--- config.mk ---
export PLATFORM = asap7
export DESIGN_NAME = mux6_arb_flat
export DESIGN_NICKNAME = d
export VERILOG_FILES = /design/src/rtl/mux6_arb_if.sv /design/src/rtl/mux6_arb.sv /design/src/flat_wrapper.sv
export SDC_FILE = /design/constraint.sdc
export NUM_CORES = 1
export LEC_CHECK = 0
export ABC_AREA = 1
export BUFFER_PORTS_ARGS = -buffer_cell BUFx2_ASAP7_75t_R
export CAP_MARGIN = 0
export CORE_AREA = 1 1 8.1 8.3
export CORNER = BC
export DETAILED_ROUTE_END_ITERATION = 10
export DIE_AREA = 0 0 9.1 9.3
export GPL_ROUTABILITY_DRIVEN = 0
export PLACE_DENSITY = 0.91
export SLEW_MARGIN = 30
export SYNTH_ARGS = -nofsm -noshare
export SYNTH_HDL_FRONTEND = slang
export SYNTH_SLANG_ARGS = --single-unit
--- constraint.sdc ---
# times in ps, capacitances in fF
create_clock -name clk -period 300 [get_ports clk]
set_input_delay 30 -clock clk [delete_from_list [all_inputs] [get_ports clk]]
set_output_delay 30 -clock clk [all_outputs]
set_load 0.5 [all_outputs]
--- src/rtl/mux6_arb_if.sv ---
// Handshake/bus bundle between the mux6_arb arbiter and its channel selector
// and consumer. The master modport is the arbiter side.
interface mux6_arb_if #(
   parameter int DATA_W = 8
);
   logic [5:0]        req;
   logic [2:0]        sel;
   logic [DATA_W-1:0] din;
   logic [5:0]        grant;
   logic [DATA_W-1:0] dout;
   logic              dout_valid;
   logic              dout_ready;
   logic [2:0]        dout_ch;

   modport master (
      input  req, din, dout_ready,
      output sel, grant, dout, dout_valid, dout_ch
   );

   modport slave (
      output req, din, dout_ready,
      input  sel, grant, dout, dout_valid, dout_ch
   );
endinterface

--- src/rtl/mux6_arb.sv ---
// Six-channel arbiter driving an external 6:1 selector and capturing one word per transfer.
// Define MUX6_ARB_FIXED_PRIO_EN for fixed lowest-index priority; default is round-robin.
module mux6_arb #(
   parameter int DATA_W = 8,
   parameter int NCH    = 6
) (
   input  logic       clk,
   input  logic       rst_n,
   mux6_arb_if.master bus
);

   if (NCH != 6) begin : g_nch_check
      $error("mux6_arb supports NCH == 6 only");
   end

   typedef enum logic [1:0] {
      IDLE = 2'd0,
      CAPT = 2'd1,
      HOLD = 2'd2
   } state_t;

   state_t            r_state;
   logic [2:0]        r_sel;
   logic [2:0]        r_ptr;
   logic [2:0]        r_dout_ch;
   logic [5:0]        r_grant;
   logic [DATA_W-1:0] r_dout;
   logic              r_dout_valid;

   logic [2:0]        w_winner;
   logic [2:0]        w_ptr_next;

`ifdef MUX6_ARB_FIXED_PRIO_EN
   function automatic logic [2:0] pick_fixed(input logic [5:0] req);
      logic [2:0] win;
      win = 3'd0;
      for (int k = 5; k >= 0; k--) begin
         if (req[k]) win = 3'(k);
      end
      return win;
   endfunction
`else
   // First set request at or after ptr, wrapping 5 -> 0.
   function automatic logic [2:0] pick_rr(input logic [5:0] req, input logic [2:0] ptr);
      logic [2:0] win;
      logic       found;
      int         base;
      int         idx;
      win   = 3'd0;
      found = 1'b0;
      base  = (ptr > 3'd5) ? 0 : int'(ptr);
      for (int k = 0; k < 6; k++) begin
         idx = base + k;
         if (idx >= 6) idx = idx - 6;
         if (!found && req[idx]) begin
            win   = 3'(idx);
            found = 1'b1;
         end
      end
      return win;
   endfunction
`endif

   always_comb begin
      // NOTE: every always_comb output gets a default first so no path leaves it unassigned (no latch).
      w_winner = 3'd0;
`ifdef MUX6_ARB_FIXED_PRIO_EN
      w_winner = pick_fixed(bus.req);
`else
      w_winner = pick_rr(bus.req, r_ptr);
`endif
   end

   assign w_ptr_next = (r_sel == 3'd5) ? 3'd0 : r_sel + 3'd1;

   // NOTE: state registers use non-blocking assignments so every register samples pre-edge values.
   always_ff @(posedge clk or negedge rst_n) begin
      if (!rst_n) begin
         r_state      <= IDLE;
         r_sel        <= 3'd0;
         r_ptr        <= 3'd0;
         r_dout_ch    <= 3'd0;
         r_grant      <= 6'd0;
         r_dout       <= '0;
         r_dout_valid <= 1'b0;
      end else begin
         r_grant <= 6'd0;
         case (r_state)
            IDLE: begin
               if (|bus.req) begin
                  r_sel   <= w_winner;
                  r_state <= CAPT;
               end
            end
            CAPT: begin
               r_dout       <= bus.din;
               r_dout_ch    <= r_sel;
               r_grant      <= 6'd1 << r_sel;
               r_dout_valid <= 1'b1;
               r_state      <= HOLD;
            end
            HOLD: begin
               if (bus.dout_ready) begin
                  r_dout_valid <= 1'b0;
                  r_ptr        <= w_ptr_next;
                  r_state      <= IDLE;
               end
            end
            default: r_state <= IDLE;
         endcase
      end
   end

   assign bus.sel        = r_sel;
   assign bus.grant      = r_grant;
   assign bus.dout       = r_dout;
   assign bus.dout_valid = r_dout_valid;
   assign bus.dout_ch    = r_dout_ch;

endmodule

--- src/flat_wrapper.sv ---
// flat-port wrapper written by rule: the top's interface ports become plain ports
module mux6_arb_flat 
#(
   parameter int DATA_W = 8,
   parameter int NCH    = 6
)
  (clk, rst_n, bus_req, bus_din, bus_dout_ready, bus_sel, bus_grant, bus_dout, bus_dout_valid, bus_dout_ch);
  mux6_arb_if #(.DATA_W(DATA_W)) bus_i ();
  input  logic clk;
  input  logic rst_n;
  input wire logic [$bits(bus_i.req)-1:0] bus_req;
  input wire logic [$bits(bus_i.din)-1:0] bus_din;
  input wire logic [$bits(bus_i.dout_ready)-1:0] bus_dout_ready;
  output wire logic [$bits(bus_i.sel)-1:0] bus_sel;
  output wire logic [$bits(bus_i.grant)-1:0] bus_grant;
  output wire logic [$bits(bus_i.dout)-1:0] bus_dout;
  output wire logic [$bits(bus_i.dout_valid)-1:0] bus_dout_valid;
  output wire logic [$bits(bus_i.dout_ch)-1:0] bus_dout_ch;
  assign bus_i.req = bus_req;
  assign bus_i.din = bus_din;
  assign bus_i.dout_ready = bus_dout_ready;
  assign bus_sel = bus_i.sel;
  assign bus_grant = bus_i.grant;
  assign bus_dout = bus_i.dout;
  assign bus_dout_valid = bus_i.dout_valid;
  assign bus_dout_ch = bus_i.dout_ch;
  mux6_arb #(.DATA_W(DATA_W), .NCH(NCH)) u_core (.clk(clk), .rst_n(rst_n), .bus(bus_i));
endmodule
==> results.toml, run 1 <==
[outcome]
status = "finished clean"

[global_route]
grt_max_degree = 27
grt_pass1_wl_um = 812
grt_pass1_vias = 1875
grt_use_total_pct = 7.488
grt_overflow = 0

[finish]
diodes = 0
utilization_pct = 67.20
syn_to_final_growth_pct = 19.78
nets = 308
drive_above_1_share_pct = 21.38
final_cells = 342

[cts]
insertion_delay_ps = 37
cts-buffers-inserted = 3
h-tree-depth = 1
cts_max_path_buffers = 2
clock-sinks = 26
root_buffer = "BUFx2"
cts_tree = "done"
clk_pin_slew_worst_paths_ps = 32

[die]
rows = 26
core_um2 = 49.66
dieArea_um2 = 84.63
ioPinCount = 38
fp.dieW_um = 9.100
die_y_um = 9.300
start_util_pct = 56.11

[detailed_routing]
drt-initial-drc-count = 28
num_vias = 1974
wire_per_inst_um = 1.395
drt_first_pass_iters = 2
drt_wl_total_um = 477
drt.antenna.violating_nets = 0
vias_per_cell = 5.772
drc_errors = 0

[power_and_ir_drop]
p_leak_nw = 15.64
p_per_area_nw_per_um2 = 30750
max-vdd-ir-drop_uv = 6677
totalPowerFinal_mw = 1.026

[placed_design]
dpl.hpwl_um = 408.1
post-place-cells = 334
numPortBuffers = 37

[yosys]
yosysMostFrequentCell = "INVx1"
yosysWarnings = 1
synthAdderAreaFrac_pct = 0
synthTopCellsByArea = "DFFASRHQNx1, NOR2x1, NAND2x1, NAND3x1, AOI21x1"
ys_seq_area_share_pct = 35.37
synth_seq_cells = 26
netlist.area_leader.share_pct = 35.37
syn_avg_cell_area_um2 = 0.1244
yosys.area_share.simple_pct = 38.93
synth_xor_area_share_pct = 0
synth_area_leader_cell = "DFFASRHQNx1"
synth_common_cells = "INVx1, NOR2x1, NAND2x1"
synth_comb_area_leader = "simple AND/OR/NAND/NOR gates"
synth_compound_area_share_pct = 16.43
ys_types = 26
async_flop_share_pct = 100.0
synthFlopType = "DFFASRHQNx1"
syn_inst = 224
syn-cell-area_um2 = 27.86

[flow_run]
maxCapViolations = 0

[worst_setup_path]
cp.required_ps = 324
cp_max_fo = 10
cp-end-kind = "register"
cp.arrival_ps = 314
startpoint_type = "register"
crit_type = "reg2reg"

[timing]
hold_viol = 0
finalCritPeriodShare_pct = 96.56
setup_viol = 0
max-slew-margin-rel_pct = 53.25
grt_setup_unrepaired = "false"
fmax_ghz = 3.452
fin_crit_ps = 289.7
tightest_slew_ps = 149.6
clock_skew_ps = 3.421
drv_slew = 0
whs_ps = 1.892
tns_ps = 0

[worst_hold_path]
hold_class = "in2reg"
-- flip-flops by register name, indices dropped and copies added (netlist names) --
name                   cells
u_core.bus.grant           6
u_core.r_state             2
u_core.bus.sel             3
u_core.r_ptr               3
u_core.bus.dout            8
u_core.bus.dout_ch         3
u_core.bus.dout_valid      1
-- routing by layer --
metal	track usage [%]	up-vias	wire length, µm
M2	15.00	1046	155
M1	-	797	-
M5	2.202	0	21
M6	0	0	0
M3	16.65	102	258
M4	2.213	29	41
M7	0	-	0
-- power breakdown --
part | internal [mW] | switching, mW
clock network | 0.0157 | 0.0398
logic | 0.264 | 0.448
registers | 0.200 | 0.0583
total | 0.480 | 0.546
-- worst paths after layout --
check	depth (start not counted)	endpoint	slack [ps]	start
max in group asynchronous	2	u_core.r_state[0]	269	rst_n
worst max-delay path	11	u_core.bus.sel[0]	10	u_core.r_ptr[0]
worst min register to register	1	u_core.bus.dout_ch[2]	40	u_core.bus.dout_ch[2]
worst max register to register	11	u_core.bus.sel[0]	10	u_core.r_ptr[0]
min in group asynchronous	2	u_core.bus.dout[0]	9	rst_n
worst min-delay path	2	u_core.bus.dout[3]	2	bus_din[3]
-- cells by family (layout without fill, tap and decap cells) --
family,count (synthesis),count (layout)
other,1,26
and+or+nand+nor,103,103
buffers and inverters,50,91
DFF,26,26
AOI/OAI and AO/OA,44,44
-- placed cells by master, fill, tap and decap left out --
cell type and instances:
AND5x1 1, AND2x2 2, AND2x4 1, INVx2 3, OAI21x1 8, INVx8 1, AO21x1 18, NOR2x1 41
TIEHIx1 26, AOI21x1 16, AND4x1 2, BUFx2 44, OR2x2 1, NOR2x2 1, INVx1 42, NOR3x2 2
NAND2x1 29, NAND3x2 1, INVx3 1, DFFASRHQNx1 26, OR3x1 1, OA21x2 2, NAND3x1 12, AND3x1 6
NAND2x2 3
-- repair_timing --
item	CTS	global route
hold endpoints to repair	12	3
setup buffers	0	0
hold buffers	1	3
gates resized for setup	0	0
setup endpoints to repair	0	0
-- final cells by class --
type	instances	area [µm²]
Timing Repair Buffer	41	2.989
Clock buffer	3	0.2187
Tie cell	26	1.137
Sequential cell	26	9.856
Tap cell	52	1.516
Multi-Input combinational cell	147	15.43
Clock inverter	1	0.07290
Fill cell	247	16.29
Inverter	46	2.158
-- stage by stage --
step	area, µm²	setup WS [ps]
5_1_grt	33.37	2.272
4_1_cts	33.15	13.36
6_report	33.37	10.32
3_5_place_dp	32.79	17.91
2_1_floorplan	28.96	41.07
3_3_place_gp	32.79	23.71
-- worst max-delay path, stage by stage (launching register included) --
cell	delay [ps]
DFFASRHQNx1	62
INVx2	21
OAI21x1	36
NAND2x1	34
NAND3x1	19
NAND3x2	26
NOR2x2	24
NAND2x2	12
NOR2x1	10
OAI21x1	10
NAND2x1	9
AOI21x1	9
(Power assumes the default switching activity.)
==> run 2: changes to the inputs <==
--- a/config.mk
+++ b/config.mk
@@ -8,12 +8,12 @@
 export ABC_AREA = 1
 export BUFFER_PORTS_ARGS = -buffer_cell BUFx2_ASAP7_75t_R
 export CAP_MARGIN = 0
-export CORE_AREA = 1 1 8.1 8.3
+export CORE_AREA = 1 1 9.5 7.2
 export CORNER = BC
 export DETAILED_ROUTE_END_ITERATION = 10
-export DIE_AREA = 0 0 9.1 9.3
+export DIE_AREA = 0 0 10.5 8.2
 export GPL_ROUTABILITY_DRIVEN = 0
-export PLACE_DENSITY = 0.91
+export PLACE_DENSITY = 0.9
 export SLEW_MARGIN = 30
 export SYNTH_ARGS = -nofsm -noshare
 export SYNTH_HDL_FRONTEND = slang
==> results.toml, run 2 (synthesis results as in run 1) <==
[outcome]
status = "finished clean"

[detailed_routing]
num_vias = 1976
drt_wl_total_um = 477
drt_first_pass_iters = 2
wire_per_inst_um = 1.432
drt-initial-drc-count = 9
drt.antenna.violating_nets = 0
drc_errors = 0
vias_per_cell = 5.934

[worst_setup_path]
cp.required_ps = 325
cp_max_fo = 10
startpoint_type = "register"
cp-end-kind = "register"
cp_slowest_cell = "DFFASRHQNx1"
cp.arrival_ps = 311
crit_chain = "INVx2 > OAI21x1 > NAND2x1 > NAND3x1 > NAND3x2 > NOR2x2 > NAND2x2 > NOR2x1 > OAI21x1 > NAND2x1 > AOI21x1"
slowest_delay_ps = 60
crit_type = "reg2reg"

[power_and_ir_drop]
sw_frac_of_total_pct = 53.19
p_sw_mw = 0.5456
power.internal_mw = 0.4802
pwr-share-seq_pct = 25.2
max-vdd-ir-drop_uv = 10500
p_comb_share_pct = 69.4
clock_power_share_pct = 5.4
p_per_area_nw_per_um2 = 31020
totalPowerFinal_mw = 1.026
p_leak_nw = 15.59

[cts]
cts_max_path_buffers = 2
clock-sinks = 26
h-tree-depth = 1
cts_setup_buffers = 0
insertion_delay_ps = 38
cts-buffers-inserted = 3
root_buffer = "BUFx2"
clk_pin_slew_worst_paths_ps = 33
cts_tree = "done"

[die]
fp.dieW_um = 10.50
dieArea_um2 = 86.10
core_um2 = 50.04
die_y_um = 8.200
start_util_pct = 55.68
rows = 22
ioPinCount = 38

[timing]
tightest_slew_ps = 146.7
tns_ps = 0
whs_ps = 1.648
clock_skew_ps = 4.167
setup_viol = 0
grt_setup_unrepaired = "false"
max-slew-margin-rel_pct = 54.17
fmax_ghz = 3.491
layout_setup_ws_ps = 13.58
drv_slew = 0
hold_viol = 0
finalCritPeriodShare_pct = 95.47
fin_crit_ps = 286.4

[placed_design]
post-place-ws_ps = 19.44
dpl.hpwl_um = 406.8
placedInstanceArea_um2 = 32.56
numPortBuffers = 37

[finish]
largest_reg_flops = 8
diodes = 0
drive_above_1_share_pct = 21.11
syn_to_final_growth_pct = 18.68
layout_commonest_cell = "BUFx2"
filler_cell_count = 258
final_cell_area_um2 = 33.07
layout_common_cells = "BUFx2, INVx1, NOR2x1, NAND2x1"
nets = 307

[global_route]
grt_max_degree = 27
m3_usage_pct = 13.52
grt_pass1_vias = 1813
grt_pass1_wl_um = 795
grt_use_total_pct = 6.973
grt_busiest_layer = "M2"
m2_usage_pct = 16.65
grt_overflow = 0
m4_usage_pct = 2.150

[worst_hold_path]
hold_class = "in2reg"

[flow_run]
maxCapViolations = 0
==> run 2: power by group through the flow <==
stage	Sequential [mW]	Combinational (mW)	Clock, mW
3_5_place_dp	0.263	0.711	0
3_3_place_gp	0.261	0.702	0
6_report	0.259	0.712	0.0553
5_1_grt	0.263	0.744	0.0590
2_1_floorplan	0.252	0.620	0
4_1_cts	0.259	0.713	0.0557
==> run 2: area by class of cell <==
type / instances / area [µm²] / share of cell area, %
clock buffers: 3 / 0.2187 / 0.6614
clock inverters: 1 / 0.07290 / 0.2205
inverters: 46 / 2.158 / 6.526
multi-input cells: 147 / 15.43 / 46.65
flip-flops and latches: 26 / 9.856 / 29.81
well taps: 44 / 1.283 / 3.880
tie cells: 26 / 1.137 / 3.439
repair buffers: 40 / 2.916 / 8.818
==> run 2: timing repair <==
item,CTS,global route
endpoints found under the hold margin,2,2
hold buffers,1,2
resized for setup,0,0
==> run 2: final timing paths <==
kind                                         endpoint  slack (ps)                  start  depth (start not counted)
worst max-delay path                u_core.bus.sel[0]          14        u_core.r_ptr[0]                         11
worst min-delay path               u_core.bus.dout[3]           2             bus_din[3]                          2
worst max register to register      u_core.bus.sel[0]          14        u_core.r_ptr[0]                         11
worst min register to register  u_core.bus.dout_ch[2]          40  u_core.bus.dout_ch[2]                          1
max in group asynchronous             u_core.r_ptr[1]         267                  rst_n                          2
min in group asynchronous          u_core.bus.dout[0]          10                  rst_n                          2
==> run 2: per-layer routing <==
metal / share of wire (%) / vias to the layer above / wire length (µm)
M7: 0 / - / 0
M6: 0 / 0 / 0
M5: 5.0 / 0 / 24
M4: 11 / 23 / 53
M3: 46 / 119 / 219
M2: 38 / 1040 / 179
M1: - / 794 / -
==> run 2: worst max-delay path, delay by kind of cell, from the launching register on <==
| kind | cells | cell delay (ps) |
|---|---|---|
| AOI/OAI and AO/OA | 3 | 56 |
| buffers and inverters | 1 | 21 |
| DFF | 1 | 60 |
| and+or+nand+nor | 7 | 132 |
==> run 2: metrics by stage <==
stage | util [%] | std cells
2_1_floorplan | - | 249
3_3_place_gp | 65.06 | 326
3_5_place_dp | 65.06 | 326
4_1_cts | 65.79 | 331
5_1_grt | 66.08 | 333
6_report | 66.08 | 333
==> run 3: changes to the inputs <==
--- a/config.mk
+++ b/config.mk
@@ -8,12 +8,13 @@
 export ABC_AREA = 1
 export BUFFER_PORTS_ARGS = -buffer_cell BUFx2_ASAP7_75t_R
 export CAP_MARGIN = 0
-export CORE_AREA = 1 1 9.5 7.2
+export CORE_AREA = 1 1 10 7.5
 export CORNER = BC
 export DETAILED_ROUTE_END_ITERATION = 10
-export DIE_AREA = 0 0 10.5 8.2
+export DIE_AREA = 0 0 11 8.5
 export GPL_ROUTABILITY_DRIVEN = 0
-export PLACE_DENSITY = 0.9
+export PLACE_DENSITY = 0.86
+export SKIP_LAST_GASP = 1
 export SLEW_MARGIN = 30
 export SYNTH_ARGS = -nofsm -noshare
 export SYNTH_HDL_FRONTEND = slang
==> constraint.sdc (replaced) <==
# times in ps, capacitances in fF
create_clock -name clk -period 250 [get_ports clk]
set_input_delay 25 -clock clk [delete_from_list [all_inputs] [get_ports clk]]
set_output_delay 25 -clock clk [all_outputs]
set_load 0.5 [all_outputs]
==> results.toml, run 3 (synthesis results as in run 1) <==
[timing]
finalCritPeriodShare_pct = 100.1
fin_crit_ps = 250.2
grt_setup_unrepaired = "true"
layout_setup_ws_ps = -0.1961
clock_skew_ps = 4.098
tns_ps = -0.3721
tightest_slew_ps = 84.33
max-slew-margin-rel_pct = 73.65
drv_slew = 0
hold_viol = 0
fmax_ghz = 3.997
setup_viol = 2

[die]
start_util_pct = 50.05
die_y_um = 8.500
fp.dieW_um = 11
core_um2 = 55.67
ioPinCount = 38
rows = 23
dieArea_um2 = 93.50

[detailed_routing]
drc_errors = 0
drt_wl_total_um = 556
num_vias = 2127
drt_first_pass_iters = 2
drt.antenna.violating_nets = 0
drt-initial-drc-count = 64
wire_per_inst_um = 1.475
vias_per_cell = 5.642

[finish]
final_cell_area_um2 = 37.65
layout_commonest_cell = "BUFx2"
filler_cell_count = 309
drive_above_1_share_pct = 34.14
largest_reg_flops = 8
diodes = 0
syn_to_final_growth_pct = 35.11
layout_common_cells = "BUFx2, INVx1, NOR2x1, BUFx3"
nets = 349

[flow_run]
maxCapViolations = 0

[cts]
root_buffer = "BUFx2"
clock-sinks = 26
cts_tree = "done"
insertion_delay_ps = 38
cts_max_path_buffers = 2
h-tree-depth = 1
clk_pin_slew_worst_paths_ps = 31
cts-buffers-inserted = 3

[power_and_ir_drop]
clock_power_share_pct = 4.6
pwr-share-seq_pct = 20.2
p_sw_mw = 0.7269
sw_frac_of_total_pct = 49.49
max-vdd-ir-drop_uv = 14470
p_comb_share_pct = 75.2
power.internal_mw = 0.7417
p_per_area_nw_per_um2 = 39010
p_leak_nw = 19.90

[placed_design]
placedInstanceArea_um2 = 34.54
numPortBuffers = 37
dpl.hpwl_um = 434.7

[global_route]
grt_overflow = 0
grt_max_degree = 27
grt_use_total_pct = 7.282
grt_pass1_wl_um = 882
grt_pass1_vias = 2069

[worst_setup_path]
cp.arrival_ps = 276
cp.required_ps = 275
crit_type = "reg2reg"
cp-end-kind = "register"
crit_chain = "BUFx6f > BUFx3 > OAI21x1 > BUFx6f > NAND2x2 > NAND2x2 > NAND2x2 > INVx2 > AOI21x1 > NOR2x2 > BUFx6f > NAND3x1 > NAND3x1 > NOR2x1 > AOI21x1"
slowest_delay_ps = 47
cp_slowest_cell = "DFFASRHQNx1"
critPathTopFamily = "simple AND/OR/NAND/NOR gates"
crit_buf_inv = 5
startpoint_type = "register"
cp_max_fo = 8

[outcome]
status = "finished with violations"
violations = "setup timing"

[worst_hold_path]
hold_class = "in2reg"
[run 3: final timing paths]
kind	cells after the start	start	end	slack, ps
min in group asynchronous	2	rst_n	u_core.bus.dout_ch[1]	5
max in group asynchronous	2	rst_n	u_core.r_ptr[1]	223
hold reg to reg	1	u_core.bus.dout_ch[2]	u_core.bus.dout_ch[2]	41
setup / recovery	15	u_core.r_ptr[2]	u_core.bus.sel[1]	-0.2
hold / removal	3	bus_dout_ready	u_core.r_state[1]	4
setup reg to reg	15	u_core.r_ptr[2]	u_core.bus.sel[1]	-0.2
[run 3: area by class of cell]
cell class	count	area, µm²	share of cell area [%]
multi-input cells	147	15.92	42.29
clock inverters	1	0.07290	0.1936
clock buffers	3	0.2187	0.5809
well taps	46	1.341	3.563
inverters	46	2.187	5.809
flip-flops and latches	26	9.856	26.18
repair buffers	82	6.911	18.36
tie cells	26	1.137	3.021
[run 3: layer usage]
metal  wire length (µm)  GRT usage [%]  vias to the layer above  part of all wire [%]
M7                    0              0                        -                     0
M6                    0              0                        0                     0
M5                   33          2.088                        0                   5.9
M4                   41          2.009                       32                   7.4
M3                  273          15.17                       88                    49
M2                  208          16.08                     1129                    37
M1                    -              -                      878                     -
[run 3: metrics by stage]
step	instances	util, %	power (mW)	worst slack, ps	hold slack [ps]
after floorplan	249	-	1.048	-7.448	8.097
after global placement	348	62.05	1.246	-2.752	39.80
after detailed placement	348	62.05	1.261	-3.798	39.93
after CTS	367	64.72	1.355	-3.556	1.865
after global routing	377	67.63	1.524	-9.236	1.401
final	377	67.63	1.469	-0.1961	3.608
[run 3: tightest hold or removal path: stages]
cell	delay [ps]
BUFx2	12
INVx1	5
AO21x1	14
[run 3: timing repair]
item	CTS	global route
resized for setup	1	9
pin swaps	6	16
setup endpoints to repair	3	3
cloned	0	0
setup buffers	6	10
endpoints found under the hold margin	34	0
hold buffers	9	0
[run 3: power groups by stage]
| stage | clock network (mW) | registers (mW) | logic, mW |
|---|---|---|---|
| global route | 0.0722 | 0.301 | 1.15 |
| detailed placement | 0 | 0.302 | 0.960 |
| finish | 0.0674 | 0.297 | 1.10 |
| floorplan | 0 | 0.303 | 0.745 |
| global placement | 0 | 0.300 | 0.945 |
| CTS | 0.0691 | 0.297 | 0.988 |
